`src/rtl/uart_pkg.sv`:
```
// Shared definitions for the status UART transmitter: frame layout constants,
// FSM state encodings and the frame checksum helper.
package uart_pkg;

  localparam logic [7:0] FRAME_HDR = 8'hA5;
  localparam int         FRAME_LEN = 5;
  localparam logic [2:0] LAST_BYTE = 3'(FRAME_LEN - 1);

  typedef enum logic [1:0] {
    FR_IDLE,
    FR_SEND,
    FR_FINISH
  } frame_state_e;

  typedef enum logic [1:0] {
    SER_IDLE,
    SER_START,
    SER_DATA,
    SER_STOP
  } ser_state_e;

  // Sum is formed 10 bits wide so the carry out of the byte add is visible
  // before being dropped.
  function automatic logic [7:0] frame_checksum(input logic [7:0] a,
                                                input logic [7:0] b,
                                                input logic [7:0] c);
    logic [9:0] acc;
    acc = {2'b00, a} + {2'b00, b} + {2'b00, c};
    return acc[7:0];
  endfunction

endpackage

```
`src/rtl/uart_tx_byte.sv`:
```
// 8N1 byte serializer: start bit, eight data bits LSB first, stop bit, each
// held for DIV clocks. A start on the last stop cycle chains the next byte.
module uart_tx_byte
  import uart_pkg::*;
#(
  parameter int DIV = 10416
) (
  input  logic       clk,
  input  logic       reset,
  input  logic       start,
  input  logic [7:0] data,
  output logic       TX,
  output logic       byte_done
);

  localparam int             CW       = (DIV > 1) ? $clog2(DIV) : 1;
  localparam logic [CW-1:0]  LAST_CNT = CW'(DIV - 1);

  ser_state_e    state_q, state_d;
  logic [CW-1:0] baud_cnt_q, baud_cnt_d;
  logic [2:0]    bit_idx_q, bit_idx_d;
  logic [9:0]    shift_q, shift_d;
  logic          bit_end;

  assign bit_end = (baud_cnt_q == LAST_CNT);
  assign TX      = shift_q[0];

  always_ff @(posedge clk or negedge reset) begin
    if (!reset) begin
      state_q    <= SER_IDLE;
      baud_cnt_q <= '0;
      bit_idx_q  <= 3'd0;
      shift_q    <= '1;
    end else begin
      state_q    <= state_d;
      baud_cnt_q <= baud_cnt_d;
      bit_idx_q  <= bit_idx_d;
      shift_q    <= shift_d;
    end
  end

  // The line bit is always shift_q[0]; each bit boundary shifts in a 1 so the
  // register drains to the idle level once the stop bit has gone out.
  always_comb begin
    state_d    = state_q;
    baud_cnt_d = baud_cnt_q;
    bit_idx_d  = bit_idx_q;
    shift_d    = shift_q;
    byte_done  = 1'b0;

    case (state_q)
      SER_IDLE: begin
        baud_cnt_d = '0;
        bit_idx_d  = 3'd0;
        if (start) begin
          state_d = SER_START;
          shift_d = {1'b1, data, 1'b0};
        end
      end

      SER_START: begin
        if (bit_end) begin
          state_d    = SER_DATA;
          baud_cnt_d = '0;
          bit_idx_d  = 3'd0;
          shift_d    = {1'b1, shift_q[9:1]};
        end else begin
          baud_cnt_d = baud_cnt_q + CW'(1);
        end
      end

      SER_DATA: begin
        if (bit_end) begin
          baud_cnt_d = '0;
          shift_d    = {1'b1, shift_q[9:1]};
          if (bit_idx_q == 3'd7) begin
            state_d = SER_STOP;
          end else begin
            bit_idx_d = bit_idx_q + 3'd1;
          end
        end else begin
          baud_cnt_d = baud_cnt_q + CW'(1);
        end
      end

      SER_STOP: begin
        if (bit_end) begin
          byte_done  = 1'b1;
          baud_cnt_d = '0;
          bit_idx_d  = 3'd0;
          if (start) begin
            state_d = SER_START;
            shift_d = {1'b1, data, 1'b0};
          end else begin
            state_d = SER_IDLE;
            shift_d = '1;
          end
        end else begin
          baud_cnt_d = baud_cnt_q + CW'(1);
        end
      end

      default: begin
        state_d    = SER_IDLE;
        baud_cnt_d = '0;
        bit_idx_d  = 3'd0;
        shift_d    = '1;
      end
    endcase
  end

endmodule

```
`src/rtl/status_uart_tx.sv`:
```
// Game status transmitter: snapshots mstate / player_hp / mon_hp on request
// and sends the frame A5, mstate, player_hp, mon_hp, checksum over 8N1 UART.
module status_uart_tx
  import uart_pkg::*;
#(
  parameter int CLK_HZ = 100_000_000,
  parameter int BAUD   = 9600
) (
  input  logic       clk,
  input  logic       reset,
  input  logic       send,
  input  logic [7:0] player_hp,
  input  logic [7:0] mon_hp,
  input  logic [7:0] mstate,
  output logic       busy,
  output logic       done,
  output logic       TX
);

  localparam int DIV = CLK_HZ / BAUD;

  frame_state_e state_q, state_d;
  logic [7:0]   mstate_q, mstate_d;
  logic [7:0]   player_hp_q, player_hp_d;
  logic [7:0]   mon_hp_q, mon_hp_d;
  logic [7:0]   checksum_q, checksum_d;
  logic [2:0]   byte_idx_q, byte_idx_d;
  logic [2:0]   next_idx;
  logic         busy_q, busy_d;
  logic         done_q, done_d;
  logic         tx_q, tx_d;
  logic         ser_start;
  logic [7:0]   ser_data;
  logic         ser_tx;
  logic         ser_done;
  logic [7:0]   next_byte;

  uart_tx_byte #(
    .DIV (DIV)
  ) u_tx_byte (
    .clk       (clk),
    .reset     (reset),
    .start     (ser_start),
    .data      (ser_data),
    .TX        (ser_tx),
    .byte_done (ser_done)
  );

  assign busy = busy_q;
  assign done = done_q;
  assign TX   = tx_q;

  always_ff @(posedge clk or negedge reset) begin
    if (!reset) begin
      state_q     <= FR_IDLE;
      mstate_q    <= 8'h00;
      player_hp_q <= 8'h00;
      mon_hp_q    <= 8'h00;
      checksum_q  <= 8'h00;
      byte_idx_q  <= 3'd0;
      busy_q      <= 1'b0;
      done_q      <= 1'b0;
      tx_q        <= 1'b1;
    end else begin
      state_q     <= state_d;
      mstate_q    <= mstate_d;
      player_hp_q <= player_hp_d;
      mon_hp_q    <= mon_hp_d;
      checksum_q  <= checksum_d;
      byte_idx_q  <= byte_idx_d;
      busy_q      <= busy_d;
      done_q      <= done_d;
      tx_q        <= tx_d;
    end
  end

  assign next_idx = byte_idx_q + 3'd1;

  always_comb begin
    next_byte = FRAME_HDR;
    case (next_idx)
      3'd1:    next_byte = mstate_q;
      3'd2:    next_byte = player_hp_q;
      3'd3:    next_byte = mon_hp_q;
      3'd4:    next_byte = checksum_q;
      default: next_byte = FRAME_HDR;
    endcase
  end

  // The header starts straight from the accept, so the serializer and the
  // output flop together place the start bit one cycle after the accept edge.
  // busy/done are registered from the state, lining them up with TX; FINISH
  // therefore already behaves as idle and may accept the next request.
  always_comb begin
    state_d     = state_q;
    mstate_d    = mstate_q;
    player_hp_d = player_hp_q;
    mon_hp_d    = mon_hp_q;
    checksum_d  = checksum_q;
    byte_idx_d  = byte_idx_q;
    ser_start   = 1'b0;
    ser_data    = FRAME_HDR;
    busy_d      = (state_q == FR_SEND);
    done_d      = (state_q == FR_FINISH);
    tx_d        = ser_tx;

    case (state_q)
      FR_IDLE, FR_FINISH: begin
        state_d    = FR_IDLE;
        byte_idx_d = 3'd0;
        if (send) begin
          state_d     = FR_SEND;
          mstate_d    = mstate;
          player_hp_d = player_hp;
          mon_hp_d    = mon_hp;
          checksum_d  = frame_checksum(mstate, player_hp, mon_hp);
          ser_start   = 1'b1;
          ser_data    = FRAME_HDR;
        end
      end

      FR_SEND: begin
        if (ser_done) begin
          if (byte_idx_q == LAST_BYTE) begin
            state_d    = FR_FINISH;
            byte_idx_d = 3'd0;
          end else begin
            byte_idx_d = next_idx;
            ser_start  = 1'b1;
            ser_data   = next_byte;
          end
        end
      end

      default: begin
        state_d    = FR_IDLE;
        byte_idx_d = 3'd0;
      end
    endcase
  end

endmodule

```
`config.mk`:
```
export PLATFORM = asap7
export DESIGN_NAME = status_uart_tx
export DESIGN_NICKNAME = d
export VERILOG_FILES = /design/src/rtl/uart_pkg.sv /design/src/rtl/uart_tx_byte.sv /design/src/rtl/status_uart_tx.sv
export SDC_FILE = /design/constraint.sdc
export NUM_CORES = 1
export LEC_CHECK = 0
export ABC_AREA = 1
export CORE_MARGIN = 3
export CORE_UTILIZATION = 57
export CORNER = TC
export CTS_CLUSTER_DIAMETER = 50
export DETAILED_ROUTE_END_ITERATION = 8
export DONT_BUFFER_PORTS = 1
export GPL_ROUTABILITY_DRIVEN = 0
export PLACE_DENSITY = 0.85
export SYNTH_ARGS = -nofsm -noshare
export SYNTH_HDL_FRONTEND = slang
export SYNTH_SLANG_ARGS = --single-unit
```
`constraint.sdc`:
```
# times in ps, capacitances in fF
create_clock -name clk -period 406 [get_ports clk]
set_clock_uncertainty 5 [all_clocks]
set_input_delay 81.2 -clock clk [delete_from_list [all_inputs] [get_ports clk]]
set_output_delay 81.2 -clock clk [all_outputs]
set_load 1 [all_outputs]
```
`asap7_excerpts/config.mk`:
```
# Some lines of asap7/config.mk
# A value set with ?= is a default, which the design's own settings replace.
export DONT_USE_CELLS          = *x1p*_ASAP7* *xp*_ASAP7*
export DONT_USE_CELLS          += SDF* ICG*
export IO_PLACER_H             ?= M4
export IO_PLACER_V             ?= M5
export MIN_ROUTING_LAYER       ?= M2
export MIN_CLK_ROUTING_LAYER   ?= M4
export MAX_ROUTING_LAYER       ?= M7
```
`asap7_excerpts/tech.lef`:
```
# Some lines of asap7/lef/asap7_tech_1x_201209.lef
LAYER M2
  TYPE ROUTING ;
  DIRECTION HORIZONTAL ;
  WIDTH 0.018 ;
  PITCH 0.045 0.036 ;
END M2
LAYER M3
  TYPE ROUTING ;
  DIRECTION VERTICAL ;
  PITCH 0.036 ;
  WIDTH 0.018 ;
END M3
LAYER M4
  TYPE ROUTING ;
  DIRECTION HORIZONTAL ;
  PITCH 0.048 ;
  WIDTH 0.024 ;
END M4
LAYER M5
  TYPE ROUTING ;
  DIRECTION VERTICAL ;
  PITCH 0.048 ;
  WIDTH 0.024 ;
END M5
LAYER M6
  TYPE ROUTING ;
  DIRECTION HORIZONTAL ;
  PITCH 0.064 ;
  WIDTH 0.032 ;
END M6
LAYER M7
  TYPE ROUTING ;
  DIRECTION VERTICAL ;
  PITCH 0.064 ;
  WIDTH 0.032 ;
  TYPE ROUTING ;
  DIRECTION VERTICAL ;
END M7
# Some lines of asap7/lef/asap7sc7p5t_28_R_1x_220121a.lef
SITE asap7sc7p5t
  CLASS CORE ;
  SIZE 0.054 BY 0.270 ;
END asap7sc7p5t
```
`asap7_excerpts/setRC.tcl`:
```
# Some lines of asap7/setRC.tcl
# Resistance in kohm and capacitance in fF, per um of wire. Final timing uses extracted values instead.
set_layer_rc -layer M2 -resistance 4.62311E-02 -capacitance 1.84542E-01
set_layer_rc -layer M3 -resistance 3.63251E-02 -capacitance 1.53955E-01
set_layer_rc -layer M4 -resistance 2.03083E-02 -capacitance 1.89434E-01
set_layer_rc -layer M5 -resistance 1.93005E-02 -capacitance 1.71593E-01
set_layer_rc -layer M6 -resistance 1.18619E-02 -capacitance 1.76146E-01
set_layer_rc -layer M7 -resistance 1.25311E-02 -capacitance 1.47030E-01
set_wire_rc -signal -resistance 3.23151E-02 -capacitance 1.73323E-01
set_wire_rc -clock -resistance 5.13971E-02 -capacitance 1.44549E-01
```
`asap7_excerpts/cells.lib`:
```
/* An excerpt, not the whole library; the values are those that the flow read. Cells: for some kinds
   of gate, the type with the most total area after synthesis. Some cells of the worst setup path
   after synthesis are included. Some of that path's arcs have their delay table, in full. Of an
   arc's conditions, only those that set its delay on the path are kept. The other tables are
   samples, cut to their first index points. All files have the units and conditions of the first.
   Everything else is left out. */
/* asap7/lib/NLDM/asap7sc7p5t_SEQ_RVT_TT_nldm_220123.lib */
library (asap7sc7p5t_SEQ_RVT_TT_nldm_220123) {
  delay_model : table_lookup;
  capacitive_load_unit (1,ff);
  leakage_power_unit : "1pW";
  time_unit : "1ps";
  voltage_unit : "1V";
  nom_temperature : 25;
  nom_voltage : 0.7;
  operating_conditions (PVT_0P7V_25C) {
    process : 1;
    temperature : 25;
    voltage : 0.7;
  }
  power_lut_template (passive_power_template_7x1) {
    variable_1 : input_transition_time;
  }
  cell (DFFASRHQNx1_ASAP7_75t_R) {
    area : 0.37908;
    leakage_power () {
      value : 288.555;
    }
    pin (QN) {
      direction : output;
      function : "IQN";
    }
    pin (CLK) {
      direction : input;
      capacitance : 0.462899;
      internal_power () {
        when : "(!D * !RESETN * !SETN * !QN)";
        rise_power (passive_power_template_7x1) {
          index_1 ("5, 10");
          values ( \
            "0.267014, 0.264108" \
          );
        }
      }
    }
    pin (D) {
      direction : input;
      capacitance : 0.561679;
    }
    pin (RESETN) {
      direction : input;
      capacitance : 0.73979;
    }
    pin (SETN) {
      direction : input;
      capacitance : 1.07945;
    }
    ff (IQN,IQNN) {
      clear : "!SETN";
      clocked_on : "CLK";
      next_state : "!D";
      preset : "!RESETN";
    }
  }
}
/* asap7/lib/NLDM/asap7sc7p5t_SIMPLE_RVT_TT_nldm_211120.lib.gz */
library (asap7sc7p5t_SIMPLE_RVT_TT_nldm_211120) {
  lu_table_template (delay_template_7x7_x1) {
    variable_1 : input_net_transition;
    variable_2 : total_output_net_capacitance;
  }
  power_lut_template (power_template_7x7_x1) {
    variable_1 : input_transition_time;
    variable_2 : total_output_net_capacitance;
  }
  cell (FAx1_ASAP7_75t_R) {
    area : 0.20412;
    pin (CON) {
      direction : output;
      function : "(!A * !B) + (!A * !CI) + (!B * !CI)";
    }
    pin (SN) {
      direction : output;
      function : "(A * B * !CI) + (A * !B * CI) + (!A * B * CI) + (!A * !B * !CI)";
      timing () {
        related_pin : "B";
        timing_sense : positive_unate;
        timing_type : combinational;
        when : "(A * !CI)";
        cell_rise (delay_template_7x7_x1) {
          index_1 ("5, 10, 20, 40, 80, 160, 320");
          index_2 ("0.72, 1.44, 2.88, 5.76, 11.52, 23.04, 46.08");
          values ( \
            "33.2159, 46.1518, 71.6866, 122.325, 222.77, 423.44, 824.973", \
            "34.6593, 47.6235, 73.225, 123.781, 224.32, 424.992, 826.602", \
            "37.8164, 50.7684, 76.449, 127.182, 227.749, 428.629, 830.021", \
            "43.6378, 56.883, 82.5032, 133.202, 233.908, 434.626, 836.301", \
            "52.8083, 67.8347, 95.5923, 146.396, 246.808, 448.616, 849.215", \
            "64.8629, 82.5368, 114.397, 170.716, 273.186, 473.198, 874.278", \
            "80.8923, 102.12, 139.996, 205.946, 321.252, 525.116, 924.528" \
          );
        }
      }
    }
    pin (A) {
      direction : input;
      capacitance : 1.82696;
    }
    pin (B) {
      direction : input;
      capacitance : 1.99671;
    }
    pin (CI) {
      direction : input;
      capacitance : 1.49446;
    }
  }
  cell (NAND2x1_ASAP7_75t_R) {
    area : 0.08748;
    leakage_power () {
      value : 91.2355;
    }
    pin (Y) {
      direction : output;
      function : "(!A) + (!B)";
      timing () {
        related_pin : "A";
        timing_sense : negative_unate;
        timing_type : combinational;
        cell_rise (delay_template_7x7_x1) {
          index_1 ("5, 10, 20, 40, 80, 160, 320");
          index_2 ("0.72, 1.44, 2.88, 5.76, 11.52, 23.04, 46.08");
          values ( \
            "10.3771, 13.3413, 19.1228, 30.5845, 53.379, 98.8811, 189.833", \
            "12.0925, 15.154, 20.9162, 32.3863, 55.2153, 100.62, 191.583", \
            "15.7507, 18.7545, 24.5881, 36.0576, 58.8838, 104.254, 195.214", \
            "21.3315, 25.3203, 32.1452, 43.7216, 66.2966, 111.945, 202.613", \
            "29.1912, 34.8475, 43.9521, 58.3469, 81.6269, 126.7, 217.199", \
            "40.4332, 48.1528, 60.5689, 80.4883, 110.823, 157.212, 247.532", \
            "57.4361, 67.6185, 84.5849, 111.54, 153.242, 214.379, 309.309" \
          );
        }
      }
      internal_power () {
        related_pin : "B";
        rise_power (power_template_7x7_x1) {
          index_1 ("5, 10");
          index_2 ("0.72, 1.44, 2.88");
          values ( \
            "0.193895, 0.201608, 0.207855", \
            "0.186267, 0.19231, 0.1993" \
          );
        }
      }
    }
    pin (A) {
      direction : input;
      capacitance : 0.990183;
    }
    pin (B) {
      direction : input;
      capacitance : 0.990331;
    }
  }
  cell (NOR2x1_ASAP7_75t_R) {
    area : 0.08748;
    leakage_power () {
      value : 82.0628;
    }
    pin (Y) {
      direction : output;
      function : "(!A * !B)";
    }
    pin (A) {
      direction : input;
      capacitance : 1.00136;
    }
    pin (B) {
      direction : input;
      capacitance : 1.01718;
    }
  }
}
```
Word-level counts from Yosys, hierarchy flattened

Cells that the tools add are included.

Bits in registers: 69
Input bits: 27

$add $sub $neg: 5
Equal/unequal tests: 22
Mux-type cells: 35
Reductions and logical operators: 11

Operators with widths:

| operator                                                                 | number |
|---|---|
| 8-bit case mux with 4 select lines                                       | 1 |
| 10-bit two-way mux                                                       | 3 |
| 10-bit case mux with 3 select lines                                      | 1 |
| 14-bit case mux with 2 select lines                                      | 1 |
| 8-bit two-way mux                                                        | 3 |
| 3-bit two-way mux                                                        | 6 |
| 8-bit adder                                                              | 2 |
| 2-bit by 1-bit inequality test with 1-bit output (second input constant) | 8 |
| 14-bit by 1-bit adder with 14-bit output (second input constant)         | 1 |
| 14-bit == test (second input constant)                                   | 1 |
| 14-bit two-way mux                                                       | 1 |
| 2-bit two-way mux                                                        | 7 |
| 3-bit == test (second input constant)                                    | 3 |
| 9-bit two-way mux                                                        | 1 |
| 3-bit case mux with 3 select lines                                       | 1 |
| 2-bit case mux with 4 select lines                                       | 1 |
| 1-bit two-way mux                                                        | 7 |
| 3-bit by 1-bit adder with 3-bit output (second input constant)           | 2 |
| 2-bit == test (second input constant)                                    | 3 |
| 3-bit by 2-bit == test with 1-bit output (second input constant)         | 2 |
| 3-bit AND reduction                                                      | 2 |
| 2-bit OR reduction                                                       | 3 |
| 5-bit AND reduction                                                      | 1 |
| 2-bit by 1-bit == test with 1-bit output (second input constant)         | 2 |
| 7 further kinds                                                          | 10 |

Logic depth before layout (Yosys ltp)

Depth after elaboration: 9
Gate-level depth with buffers: 10

Modules after synthesis

From an unflattened synthesis, not the netlist that was laid out.

Cell total of the unflattened synthesis: 447
Area total of the unflattened synthesis: 63.642 sq um

By module, submodules not included:

| module         | times used | cells an instance | area an instance (sq um) | sequential area each (sq um) |
|---|---|---|---|---|
| status_uart_tx | 1          | 243               | 34.759                   | 15.163 |
| uart_tx_byte   | 1          | 204               | 28.883                   | 10.614 |

Worst setup path after synthesis

OpenSTA, ideal clock, no wires.

Path type: input-to-reg
From: input port mon_hp[1]
To: register checksum_q[7]
Setup time: 23.9 ps
Data arrival time: 333.4 ps
Setup slack: 43.7 ps
Stages: 9
Buffers on the path: 0
Cells stage by stage: INVx1 -> FAx1 -> NAND2x1 -> FAx1 -> INVx1 -> OR4x1 -> NAND2x1 -> XNOR2x2 -> AOI21x1

Longest elaborated chain between the ends: 1

RTL lines:

| element              | RTL line             | RTL |
|---|---|---|
| from (decl)          | status_uart_tx.sv:13 | `input logic [7:0] mon_hp,` |
| 8-bit adder          | uart_pkg.sv:28       | `acc = {2'b00, a} + {2'b00, b} + {2'b00, c};` |
| to (signal assigned) | status_uart_tx.sv:69 | `checksum_q <= checksum_d;` |
| to (decl)            | status_uart_tx.sv:26 | `logic [7:0] checksum_q, checksum_d;` |

No other way between the ends.
A chain may end at the register's enable or synchronous reset.

Worst setup path in the final report

From: register u_tx_byte.baud_cnt_q[12]
To: register u_tx_byte.shift_q[6]

Longest elaborated chain between the ends: 8

RTL lines:

| element                                                                 | RTL line              | RTL |
|---|---|---|
| from (decl)                                                             | uart_tx_byte.sv:20    | `logic [CW-1:0] baud_cnt_q, baud_cnt_d;` |
| from (signal assigned)                                                  | uart_tx_byte.sv:36    | `baud_cnt_q <= baud_cnt_d;` |
| 14-bit == test (*)                                                      | uart_tx_byte.sv:25    | `assign bit_end = (baud_cnt_q == LAST_CNT);` |
| 1-bit two-way mux                                                       | uart_tx_byte.sv:87    | `if (bit_end) begin` |
| 1-bit two-way mux                                                       | uart_tx_byte.sv:51    | `case (state_q)` |
| 1-bit two-way mux or 8-bit two-way mux (tied branches)                  | status_uart_tx.sv:123 | `if (ser_done) begin` |
| 1-bit case mux with 2 select lines or 8-bit two-way mux (tied branches) | --                    |  |
| 9-bit two-way mux                                                       | uart_tx_byte.sv:91    | `if (start) begin` |
| 10-bit two-way mux                                                      | uart_tx_byte.sv:87    |  |
| 10-bit case mux with 3 select lines                                     | uart_tx_byte.sv:51    |  |
| to (signal assigned)                                                    | uart_tx_byte.sv:38    | `shift_q <= shift_d;` |
| to (decl)                                                               | uart_tx_byte.sv:22    | `logic [9:0] shift_q, shift_d;` |

Every way passes the cells marked *; elsewhere a longest branch is shown, timed or not. The select of a mux whose other input is x is not followed.

Cells and area after synthesis, for the excerpt's cell types

Instances and area:

| library cell                  | number | area (sq um) |
|---|---|---|
| DFFASRHQNx1                   | 68     | 25.777 |
| NAND2x1                       | 50     | 4.374 |
| NOR2x1                        | 42     | 3.674 |
| FAx1                          | 8      | 1.633 |
| types not in the excerpt (30) | 292    | 26.594 |
| all cells                     | 460    | 62.052 |

Cell delays on the worst setup path before layout

OpenSTA, ideal clock, no wires.

Path type: input-to-reg
Arrival at the input port: 81.2 ps

Arc by arc:

| library cell | timing arc | edge in and out | input transition (ps) | output load (fF) | arc delay (ps) | arrival at the output (ps) |
|---|---|---|---|---|---|---|
| INVx1        | A to Y     | fall to rise    | 0.0                   | 2.00             | 10.3           | 91.5 |
| FAx1         | B to SN    | rise to rise    | 19.3                  | 1.95             | 59.7           | 151.2 |
| NAND2x1      | A to Y     | rise to fall    | 66.4                  | 3.62             | 27.9           | 179.1 |
| FAx1         | CI to CON  | fall to rise    | 32.9                  | 1.74             | 35.6           | 214.7 |
| INVx1        | A to Y     | rise to fall    | 53.0                  | 1.14             | 17.6           | 232.3 |
| OR4x1        | B to Y     | fall to fall    | 19.6                  | 0.95             | 38.8           | 271.1 |
| NAND2x1      | A to Y     | fall to rise    | 15.7                  | 0.94             | 15.1           | 286.2 |
| XNOR2x2      | B to Y     | rise to fall    | 16.5                  | 0.96             | 36.1           | 322.3 |
| AOI21x1      | A2 to Y    | fall to rise    | 10.4                  | 0.56             | 11.1           | 333.4 |

Data arrival time: 333.4 ps
Required time: 377.1 ps
Setup slack: 43.7 ps

==> summary.txt <==
Setup path
  • Reg2reg end: u_tx_byte.shift_q[6]$_DFFE_PN1P_
  • Critical Path Fanout Max: 6
  • Crit Path Class: register to register
  • CP Launch Type: register
  • R2R cell count: 9
  • CP Capture Type: register
  • Worst EP arrival: approximately 380 ps
  • WP data required: approximately 450 ps
  • R2r setup slk: 68 ps
  • R2R Path Start: u_tx_byte.baud_cnt_q[12]$_DFF_PN0_

STA
  • Endpoints failing setup: 0
  • Final critical path time including I/O delays and setup: roughly 340 ps
  • Max Freq: between 2000 and 3000 MHz
  • Worst Tran Pin Value: slightly below 100 ps
  • Hold Vio Cnt, Final: 0
  • RSZ-0062 raised after global routing: false
  • Sum Neg Setup Slack: 0 ps
  • Final Cycle Share: 83.1%
  • Max Slew Vio Count: 0
  • Max-slew headroom: between 60 and 70%

Global routing
  • Wire length of the first global-routing pass: between 1500 and 2000 um
  • Grt ovf: 0
  • Total GRT Usage: approximately 5.2%
  • Pin count of the biggest net entering global routing: 69
  • Vias in the first global route: 3892

Layout
  • Nets: about 570
  • Commonest cells after routing, fill and taps aside: 77 x INVx1, 68 x DFFASRHQNx1, 68 x TIEHIx1, 50 x NAND2x1, 42 x NOR2x1
  • Share of layout cells above drive strength 1: approximately an eighth
  • Layout Area Growth over Synthesis: 10.2%
  • Commonest non-fill, non-tap cell in the layout: INVx1
  • Ant diodes: 0

CTS
  • CTS Buf Count: 9
  • CTS max path bufs: 2
  • CTS sink count: 68
  • Clk slew on worst S/H paths: 37 ps
  • Clk root buf: BUFx2
  • Setup Buffers After CTS: 0
  • CTS tree: done
  • H-tree Lvls: 3
  • Clock latency on the worst-skew pair: roughly 65 ps

Synthesis
  • Synthesized-area fraction occupied by and/or/nand/nor cells: roughly 28%
  • Most area-consuming cells after synthesis: DFFASRHQNx1 42%, NAND2x1 7.0%, NOR2x1 5.9%, AO21x1 5.5%, INVx1 5.4%
  • Largest family of logic cells by synthesized area: simple AND/OR/NAND/NOR gates
  • Xor and xnor area share after synthesis: 2.58%
  • Yosys warnings: 1
  • Yosys top cell by area: DFFASRHQNx1
  • Async SR Flop Fraction: 100%
  • Sequential area share after synthesis: around two fifths
  • FF+latch count, synth: 68
  • Synthesized area: just over 60 um^2
  • Post-synthesis compound-gate area fraction: 17.3%
  • Synth Area per Inst: 0.135 um^2
  • Syn Inst Count: 460
  • Yosys cell types: 34
  • Most used DFF post-synth: DFFASRHQNx1
  • Top cell type's share of synthesized area: 41.5%
  • Adder-Cell Fraction of Synth Area: about 2.8%

Hold path
  • Hold Crit Start: player_hp[3]
  • Hold EP: player_hp_q[3]$_DFFE_PN0P_
  • Hold WC Path Type: input port to register
  • Hold depth: 1

Route
  • DR vias/cell: around 6.6
  • Post-route ant nets: 0
  • Drt total wl: around 1100 um
  • WL/cell: approximately 1.8 um
  • Vias post-DR: 4048
  • Initial drt markers: ~130
  • Drt pass-1 iters: 4
  • DRC viols: 0

Placement
  • DP Wirelength: ~870 um
  • Buffers on Ports: 0

Die
  • Starting density of the core: between 50% and 60%
  • IO Pins: 30
  • Total die area: between 200 and 300 um^2
  • Area of the core: between 100 and 150 um^2
  • Core Rows: 37
  • Die Width: roughly 16 um
  • Die height: approximately 16 um

Outcome
  • Status: complete, no violations

Flow run
  • Max-Cap Viols: 0

Pwr
  • LEAKAGE: around 51 nW
  • Power, Total: about 0.00029 W
  • Maximum VDD drop: roughly 1800 uV
  • Pwr/cell area: about 4300 nW/um^2
[cell type report]
type | count | area, um^2
tie cells | 68 | 2.97
inverters | 82 | 3.70
repair buffers | 5 | 0.510
clock buffers | 13 | 1.28
flip-flops and latches | 68 | 25.8
multi-input cells | 298 | 31.7
clock inverters | 3 | 0.219
well taps | 74 | 2.16
fillers | 549 | 35.2
[worst max-delay path, cell delays in order, from the launching register on]
cell and delay, ps:
DFFASRHQNx1 85, INVx3 21, NOR2x2 14, NAND3x1 25, NOR3x2 31, NAND2x2 26, OAI21x1 27, AOI21x1 45
NAND2x1 18, NAND2x1 16
[sequential cells by signal, summed over array words and instances (netlist names)]
signal and cells:
player_hp_q 8, u_tx_byte.baud_cnt_q 14, mstate_q 8, byte_idx_q 3, u_tx_byte.bit_idx_q 3, u_tx_byte.shift_q 9, busy 1, u_tx_byte.state_q 2
done 1, TX 1, state_q 2, mon_hp_q 8, checksum_q 8
[cell usage after synthesis (2+ instances only)]
library cell and n:
XOR2x2 5, INVx3 3, NOR2x2 3, OR3x1 8, XNOR2x2 5, OA21x2 10, INVx1 77, NAND2x1 50
DFFASRHQNx1 68, INVx2 2, NAND2x2 2, OR2x2 4, AND4x1 3, OAI22x1 2, FAx1 8, AND3x1 35
AND2x4 2, BUFx2 11, NAND3x1 8, NOR2x1 42, AO21x1 39, OAI21x1 18, NOR3x1 5, AOI22x1 5
AO22x1 4, AND2x2 11, AOI221x1 2, OR4x1 5, AOI21x1 18
[how the worst max path moves through the flow]
stage / from / endpoint / slack, ps / cells past startpoint
after global routing: u_tx_byte.baud_cnt_q[12]$_DFF_PN0_ / u_tx_byte.shift_q[6]$_DFFE_PN1P_ / 55 / 9
after detailed placement: mon_hp[1] / checksum_q[7]$_DFFE_PN0P_ / 19 / 9
final: u_tx_byte.baud_cnt_q[12]$_DFF_PN0_ / u_tx_byte.shift_q[6]$_DFFE_PN1P_ / 68 / 9
after CTS: u_tx_byte.baud_cnt_q[12]$_DFF_PN0_ / u_tx_byte.shift_q[6]$_DFFE_PN1P_ / 68 / 9
after global placement: mon_hp[1] / checksum_q[7]$_DFFE_PN0P_ / 31 / 9
after floorplan: mon_hp[1] / checksum_q[7]$_DFFE_PN0P_ / 44 / 9
[metrics by stage]
| step | hold slack (ps) | std cells | utilization, % | worst slack [ps] | instance area, um^2 |
|---|---|---|---|---|---|
| floorplan | 45.1 | 527 | - | 43.7 | 65.0 |
| global placement | 46.9 | 593 | 64.3 | 31.2 | 66.6 |
| detailed placement | 46.6 | 593 | 64.3 | 18.6 | 66.6 |
| CTS | 6.02 | 610 | 65.9 | 68.1 | 68.3 |
| global route | 0.151 | 611 | 66.0 | 54.9 | 68.4 |
| finish | 7.55 | 611 | 66.0 | 68.4 | 68.4 |
[metal layers]
layer	GRT usage (%)	vias to the layer above	wire [um]
M7	0	-	0
M6	0	0	0
M5	1.92	0	39
M4	2.59	24	153
M3	10.5	226	557
M2	10.6	2259	377
M1	-	1539	-
[what timing repair did]
action / 4_1_cts / 5_1_grt
hold buffers: 1 / 1
endpoints found under the setup margin: 0 / 0
endpoints found under the hold margin: 68 / 1
[where the power goes]
part | switching [W] | leakage [nW] | total, W | internal (W)
registers | 0 | 10.8 | 0.000123 | 0.000123
clock network | 0.0000696 | 1.70 | 0.000124 | 0.0000541
logic | 0.0000275 | 38.6 | 0.0000469 | 0.0000193
total | 0.0000971 | 51.1 | 0.000294 | 0.000196
[kinds of logic (layout without fill, tap and decap cells)]
| group | after synthesis | in the layout |
|---|---|---|
| adders and majority gates | 9 | 9 |
| AOI/OAI and AO/OA | 99 | 99 |
| DFF | 68 | 68 |
| and+or+nand+nor | 180 | 180 |
| other | 1 | 68 |
| buffers and inverters | 93 | 103 |
| xor gates and xnor gates | 10 | 10 |
(Power assumes the default switching activity.)
